===== src/rtl/seq_shift_pkg.sv =====
// Shared types for the sequential shift register: shift modes and control FSM states.
package seq_shift_pkg;

  typedef enum logic [1:0] {
    MODE_SHL  = 2'b00,
    MODE_SHRL = 2'b01,
    MODE_SHRA = 2'b10,
    MODE_ROL  = 2'b11
  } shift_mode_t;

  typedef enum logic [1:0] {
    ST_IDLE = 2'd0,
    ST_RUN  = 2'd1,
    ST_FIN  = 2'd2
  } state_t;

endpackage


===== src/rtl/seq_shift_register_counter.sv =====
// Loadable down-counter for the shift run; last is high while the count is exactly one.
// Load and clear take effect on the next edge; decrement saturates at zero.
module shift_run_counter #(
  parameter int CNT_W = 5
) (
  input  logic             clk,
  input  logic             rst,
  input  logic             clr,
  input  logic             load,
  input  logic [CNT_W-1:0] load_val,
  input  logic             dec,
  output logic             last
);

  logic [CNT_W-1:0] cnt_q;
  logic [CNT_W-1:0] cnt_d;

  always_comb begin
    cnt_d = cnt_q;
    if (clr) begin
      cnt_d = '0;
    end else if (load) begin
      cnt_d = load_val;
    end else if (dec && (cnt_q != '0)) begin
      cnt_d = cnt_q - CNT_W'(1);
    end
  end

  always_ff @(posedge clk) begin
    if (rst) begin
      cnt_q <= '0;
    end else begin
      cnt_q <= cnt_d;
    end
  end

  assign last = (cnt_q == CNT_W'(1));

endmodule


===== src/rtl/seq_shift_register.sv =====
// Multi-mode shift register running a programmed number of 1-bit shifts, one per clock, with start/busy/done.
// Mode 11 rotates left only when SEQ_SHIFT_ROTATE_EN is defined; otherwise it behaves as SHL.
module seq_shift_register
  import seq_shift_pkg::*;
#(
  parameter int               WIDTH    = 16,
  parameter int               CNT_W    = $clog2(WIDTH + 1),
  parameter logic [WIDTH-1:0] INIT_VAL = {WIDTH{1'b1}}
) (
  input  logic             clk,
  input  logic             rst,
  input  logic             zero,
  input  logic             init,
  input  logic             ld,
  input  logic [WIDTH-1:0] d_in,
  input  logic             start,
  input  logic [1:0]       mode,
  input  logic [CNT_W-1:0] amount,
  input  logic             fill,
  output logic [WIDTH-1:0] q,
  output logic             ser_out,
  output logic             busy,
  output logic             done
);

  state_t           state_q, state_d;
  shift_mode_t      mode_q, mode_d;
  logic             fill_q, fill_d;
  logic [WIDTH-1:0] q_q, q_d;
  logic             ser_q, ser_d;
  logic             busy_q, busy_d;
  logic             done_q, done_d;

  logic [WIDTH-1:0] shift_val;
  logic             shift_ser;
  logic             cnt_clr, cnt_load, cnt_dec, cnt_last;

  shift_run_counter #(
    .CNT_W(CNT_W)
  ) u_cnt (
    .clk      (clk),
    .rst      (rst),
    .clr      (cnt_clr),
    .load     (cnt_load),
    .load_val (amount),
    .dec      (cnt_dec),
    .last     (cnt_last)
  );

  // One-bit shift of the current contents using the mode and fill latched at start.
  always_comb begin
    shift_val = {q_q[WIDTH-2:0], fill_q};
    shift_ser = q_q[WIDTH-1];
    case (mode_q)
      MODE_SHRL: begin
        shift_val = {fill_q, q_q[WIDTH-1:1]};
        shift_ser = q_q[0];
      end
      MODE_SHRA: begin
        shift_val = {q_q[WIDTH-1], q_q[WIDTH-1:1]};
        shift_ser = q_q[0];
      end
`ifdef SEQ_SHIFT_ROTATE_EN
      MODE_ROL: begin
        shift_val = {q_q[WIDTH-2:0], q_q[WIDTH-1]};
        shift_ser = q_q[WIDTH-1];
      end
`endif
      default: ;
    endcase
  end

  always_comb begin
    state_d  = state_q;
    mode_d   = mode_q;
    fill_d   = fill_q;
    q_d      = q_q;
    ser_d    = ser_q;
    cnt_clr  = 1'b0;
    cnt_load = 1'b0;
    cnt_dec  = 1'b0;
    if (zero || init || ld) begin
      q_d     = zero ? '0 : (init ? INIT_VAL : d_in);
      state_d = ST_IDLE;
      cnt_clr = 1'b1;
    end else begin
      case (state_q)
        ST_IDLE: begin
          if (start) begin
            mode_d = shift_mode_t'(mode);
            fill_d = fill;
            if (amount != '0) begin
              state_d  = ST_RUN;
              cnt_load = 1'b1;
            end else begin
              state_d = ST_FIN;
            end
          end
        end
        ST_RUN: begin
          q_d     = shift_val;
          ser_d   = shift_ser;
          cnt_dec = 1'b1;
          if (cnt_last) begin
            state_d = ST_FIN;
          end
        end
        ST_FIN:  state_d = ST_IDLE;
        default: state_d = ST_IDLE;
      endcase
    end
    busy_d = (state_d != ST_IDLE);
    done_d = (state_d == ST_FIN);
  end

  always_ff @(posedge clk) begin
    if (rst) begin
      state_q <= ST_IDLE;
      mode_q  <= MODE_SHL;
      fill_q  <= 1'b0;
      q_q     <= '0;
      ser_q   <= 1'b0;
      busy_q  <= 1'b0;
      done_q  <= 1'b0;
    end else begin
      state_q <= state_d;
      mode_q  <= mode_d;
      fill_q  <= fill_d;
      q_q     <= q_d;
      ser_q   <= ser_d;
      busy_q  <= busy_d;
      done_q  <= done_d;
    end
  end

  assign q       = q_q;
  assign ser_out = ser_q;
  assign busy    = busy_q;
  assign done    = done_q;

endmodule


===== config.mk =====
export PLATFORM = ihp-sg13g2
export DESIGN_NAME = seq_shift_register
export DESIGN_NICKNAME = d
export VERILOG_FILES = /design/src/rtl/seq_shift_pkg.sv /design/src/rtl/seq_shift_register_counter.sv /design/src/rtl/seq_shift_register.sv
export SDC_FILE = /design/constraint.sdc
export NUM_CORES = 1
export LEC_CHECK = 0
export BUFFER_PORTS_ARGS = -buffer_cell sg13g2_buf_2
export CORE_MARGIN = 25
export CORE_UTILIZATION = 33
export DETAILED_ROUTE_END_ITERATION = 6
export GPL_TIMING_DRIVEN = 0
export PLACE_DENSITY = 0.53
export SYNTH_ARGS = -nofsm -noshare
export SYNTH_HDL_FRONTEND = slang
export SYNTH_SLANG_ARGS = --single-unit

===== constraint.sdc =====
create_clock -name clk -period 3.02 [get_ports clk]
set_clock_uncertainty 0.1 [all_clocks]
set_input_delay 0.302 -clock clk [delete_from_list [all_inputs] [get_ports clk]]
set_output_delay 0.302 -clock clk [all_outputs]
set_load 0.05 [all_outputs]

## Word-level counts from Yosys, hierarchy flattened

Index checks and enable logic that the tools add are counted.

| operators by class | value |
|---|---|
| add/sub/neg operators | 1 |
| eq/ne operators | 6 |
| muxes and demuxes | 20 |
| bitwise logic cells | 1 |
| reduce and logical (&&, ||, !) cells | 14 |

Operators with widths:

| cell | count |
|---|---|
| 16-bit 2-to-1 mux | 4 |
| 16-bit case mux with 2 select lines | 1 |
| 5-bit 2-to-1 mux | 2 |
| 5-bit nonzero test | 2 |
| 1-bit 2-to-1 mux | 8 |
| 2-bit 2-to-1 mux | 4 |
| 2-bit nonzero test | 3 |
| 5-bit by 1-bit == test with 1-bit output (second input constant) | 1 |
| 5-bit by 1-bit subtractor with 5-bit output (second input constant) | 1 |
| 2-bit by 1-bit == test with 1-bit output (second input constant) | 2 |
| 2-bit == test (second input constant) | 2 |
| 2-bit case mux with 2 select lines | 1 |
| 2-bit AND reduction | 2 |
| 2-bit OR reduction | 2 |
| 3-bit AND reduction | 1 |
| 2-bit zero test | 1 |
| 1-bit logical OR | 2 |
| 2-bit != test (second input constant) | 1 |
| 1-bit logical AND | 1 |
| 1-bit NOT | 1 |

| storage, ports and cells | value |
|---|---|
| bits in registers | 29 |
| input bits | 30 |
| output and inout port bits | 19 |
| word-level logic and storage cells | 51 |

## Depth between registers and ports, before layout

| logic depth | value |
|---|---|
| depth in word-level cells | 6 |
| gate-level depth with buffers | 6 |
| depth with buffers taken out | 4 |

## Modules after synthesis

From an unflattened synthesis, not the netlist that was laid out.

| unflattened totals | value |
|---|---|
| cell total of the unflattened synthesis | 204 |
| area, all modules | 3227.7 um2 |

Modules (own cells, without submodules):

| module | times used | cells an instance | area each (um2) | seq. area each (um2) |
|---|---|---|---|---|
| seq_shift_register | 1 | 170 | 2707.0 | 1126.7 |
| shift_run_counter | 1 | 34 | 520.7 | 244.9 |

## Least setup slack after synthesis

No wires, ideal clock.

| path | value |
|---|---|
| path kind | input -> register |
| from | in zero |
| to | reg u_cnt.cnt_q[0] |
| data arrival time | 0.929 ns |
| path slack | 1.860 ns |
| stages | 6 |
| buffers on the path | 2 |
| path through | buf_4 > nor3_2 > and3_1 > buf_4 > a221oi_1 > nor3_1 |

| between the ends | value |
|---|---|
| longest elaborated chain between the ends | 5 |
| elaborated cells on any way between the ends | 9 |

Ends and longest elaborated chain:

| item | line | source |
|---|---|---|
| start: declaration | seq_shift_register.sv:12 | `input logic zero,` |
| 1-bit logical OR * (2 in a row) | seq_shift_register.sv:82 | `if (zero \|\| init \|\| ld) begin` |
| 1-bit 2-to-1 mux | seq_shift_register.sv:82 |  |
| 1-bit logical AND | seq_shift_register_counter.sv:24 | `end else if (dec && (cnt_q != '0)) begin` |
| 2-bit nonzero test (no line) | - |  |
| end signal: assignment | seq_shift_register_counter.sv:33 | `cnt_q <= cnt_d;` |
| end: declaration | seq_shift_register_counter.sv:15 | `logic [CNT_W-1:0] cnt_q;` |

Every way passes the cells marked *; elsewhere a longest branch is shown, timed or not.
A chain may end at the register's enable or synchronous reset.

## Final worst setup path

| path | value |
|---|---|
| from | in zero |
| to | reg q_q[12], in the netlist q[12] |

| between the ends | value |
|---|---|
| longest elaborated chain between the ends | 3 |
| elaborated cells on any way between the ends | 5 |

Ends and longest elaborated chain:

| item | line | source |
|---|---|---|
| 1-bit logical OR (2 in a row) | seq_shift_register.sv:82 |  |
| 16-bit 2-to-1 mux or 2-bit nonzero test (tied branches) | - |  |
| end signal: assignment | seq_shift_register.sv:129 | `q_q <= q_d;` |
| end: declaration | seq_shift_register.sv:29 | `logic [WIDTH-1:0] q_q, q_d;` |

Parallel ways exist; a longest one is shown, timed or not.

==> flow_metrics.py <==
metrics = {
    "run_status": {
        "status": "finished clean",
    },
    "setup_path": {
        "crit_path_end": "q[12]$_SDFFE_PP0P_",
        "r2r_end": "q[12]$_SDFFE_PP0P_",
        "rrSetupSlack_ns": 1.57,
        "critPathLaunchType": "primary input",
        "reg2reg_depth": 7,
        "required_ns": 2.99,
        "startpoint": "zero",
        "end_kind": "flip-flop",
        "worstReg2RegStart": "mode_q[1]$_SDFFE_PP0P_",
        "critPathKind": "in -> reg",
        "arrival_ns": 1.59,
        "cp_max_fo": 8,
    },
    "floorplan": {
        "taps": 0,
        "design.portCount": 49,
        "core_area_mm2": 0.00934,
        "row_count": 25,
        "start_util": 0.349,
        "dieArea_mm2": 0.0223,
        "die_w_um": 149,
        "die_h_um": 149,
    },
    "sta": {
        "period_needed_ns": 1.61,
        "drv_fanout": 0,
        "rsz0062_at_grt": "no",
        "finalMaxSlewViolations": 0,
        "fmax_ghz": 0.620,
        "worst_slew_pin_slew_ns": 0.419,
        "finalSetupViolCount": 0,
        "hold_violations": 0,
        "relSlewSlack": 0.833,
        "tns_ns": 0,
        "holdWs_ns": 0.169,
        "fin_crit_sh": 0.534,
    },
    "global_routing": {
        "grt_pass1_wl_um": 12000,
        "grt_overflow": 0,
        "grt_pass1_vias": 1884,
        "antenna_found_initial": 0,
        "grt_util_all_layers": 0.0488,
        "grt_max_degree": 9,
    },
    "routing": {
        "via_count": 1762,
        "wl_um": 7920,
        "viasPerCell": 5.68,
        "drc": 0,
        "dr.pass1.iters": 4,
        "drt_iter0_drc": 110,
        "wl_per_cell_um": 25.5,
        "postRouteAntennaNets": 0,
    },
    "yosys": {
        "syn_inst": 218,
        "avgSynthCellArea_um2": 15.0,
        "synth_top_area_frac": 0.421,
        "ys_seq_area_frac": 0.421,
        "yosys_warnings": 1,
        "synth_area_mm2": 0.00326,
        "synth_top_area_cell": "dfrbpq_1",
        "synth_area_leaders": "dfrbpq_1 (42%), a21oi_1 (14%), mux2_1 (9.5%)",
        "yosysUniqueCellTypes": 30,
        "synth-seq-cells": 28,
    },
    "clock_tree": {
        "cts_tree": "done",
        "cts_resized": 0,
        "cts_buffers": 5,
        "clock-sinks": 28,
        "clk_pin_slew_ns": 0.05,
        "hold_buffers": 0,
        "cts-root-buf": "buf_4",
        "h-tree-depth": 2,
        "postCtsSetupBuffers": 0,
        "clk_latency_ns": 0.20,
        "cts_buffer_depth": 2,
    },
    "final_layout": {
        "layout_common_cells": "a21oi_1 (52), buf_2 (48), dfrbpq_1 (28), tiehi (28), buf_1 (25)",
        "diodes": 0,
        "final_core_util": 0.433,
        "stdcell_area_mm2": 0.00405,
        "layout_commonest_cell": "a21oi_1",
        "layout-drive-gt1-share": 0.197,
        "nNetsFinal": 342,
        "area_delta_synth_final_pct": 24.1,
    },
    "place": {
        "io_buffer_count": 45,
        "place.gp.congestion": 0.499,
        "dpl.hpwl_um": 6450,
        "placed_cell_area_mm2": 0.00397,
    },
    "pwr": {
        "p_leak_nw": 342,
        "ir_drop_mv": 2.01,
        "powerDensity_mw_per_mm2": 194,
        "finalPower_uw": 785,
    },
    "run": {
        "max_cap_viol_count": 0,
    },
    "hold_path": {
        "hp-class": "in -> reg",
    },
}
-- flip-flops by register name, indices dropped and copies added, names as in the netlist --
register     cells
q               16
ser_out          1
state_q          2
busy             1
fill_q           1
u_cnt.cnt_q      5
mode_q           2
-- critical path, stage by stage --
cell and delay, ns:
buf_4 0.06, buf_1 0.14, nor3_2 0.20, buf_2 0.15, buf_1 0.20, buf_2 0.15
buf_1 0.19, a21oi_1 0.11, a21oi_1 0.08
-- Yosys cell counts --
cell / count
a21oi_1: 52
dfrbpq_1: 28
o21ai_1: 24
nor2_1: 21
mux2_1: 17
nand2_1: 11
buf_1: 10
nor3_1: 9
buf_4: 5
inv_1: 5
a221oi_1: 4
a22oi_1: 4
buf_2: 3
nor2b_1: 3
or2_1: 3
a21o_1: 2
nand2b_1: 2
nand3_1: 2
nor4_1: 2
and2_1: 1
and3_1: 1
and4_1: 1
nand2_2: 1
nor2_2: 1
nor3_2: 1
or3_1: 1
or4_1: 1
tiehi: 1
xnor2_1: 1
xor2_1: 1
-- worst min path at each step --
stage                             start                endpoint  depth (start not counted)
floorplan           fill_q$_SDFFE_PP0P_     fill_q$_SDFFE_PP0P_                          2
global placement    fill_q$_SDFFE_PP0P_     fill_q$_SDFFE_PP0P_                          2
detailed placement  fill_q$_SDFFE_PP0P_     fill_q$_SDFFE_PP0P_                          2
CTS                             mode[1]  mode_q[1]$_SDFFE_PP0P_                          3
global route                    mode[0]  mode_q[0]$_SDFFE_PP0P_                          3
finish                             fill     fill_q$_SDFFE_PP0P_                          3
-- per-layer routing --
metal / vias to the layer above / global-route usage / wire, µm
Metal2: 786 / 0.113 / 4070
Metal5: - / 0 / 0
Metal1: 958 / - / -
Metal4: 0 / 0 / 120
Metal3: 18 / 0.0852 / 3730
-- final cells by class --
type / instances / area, µm²
inverters: 5 / 27.2
plain buffers: 18 / 172
multi-input cells: 166 / 1680
fillers: 614 / 5300
clock buffers: 5 / 72.6
repair buffers: 60 / 517
tie cells: 28 / 203
flip-flops and latches: 28 / 1370
-- logic make-up (layout without fill, tap and decap cells) --
family	count (synthesis)	count (layout)	share of synthesized area
compound gates	86	86	0.250
xor+xnor	2	2	0.00890
buf+inv	23	88	0.0612
flops	28	28	0.421
mux	17	17	0.0946
other cells	1	28	0.00223
simple gates	61	61	0.162
-- metrics by stage --
step / setup WS [ns] / std cells
2_1_floorplan: 1.86 / 245
3_3_place_gp: 1.68 / 290
3_5_place_dp: 1.20 / 305
4_1_cts: 1.41 / 310
5_1_grt: 1.31 / 310
6_report: 1.41 / 310
-- power by group --
group / switching (mW) / internal, mW / total [mW]
clock network: 0.0782 / 0.0614 / 0.140
registers: 0.0105 / 0.518 / 0.528
logic: 0.0719 / 0.0449 / 0.117
total: 0.161 / 0.624 / 0.785
No activity file was read; power rests on OpenSTA's default activity.
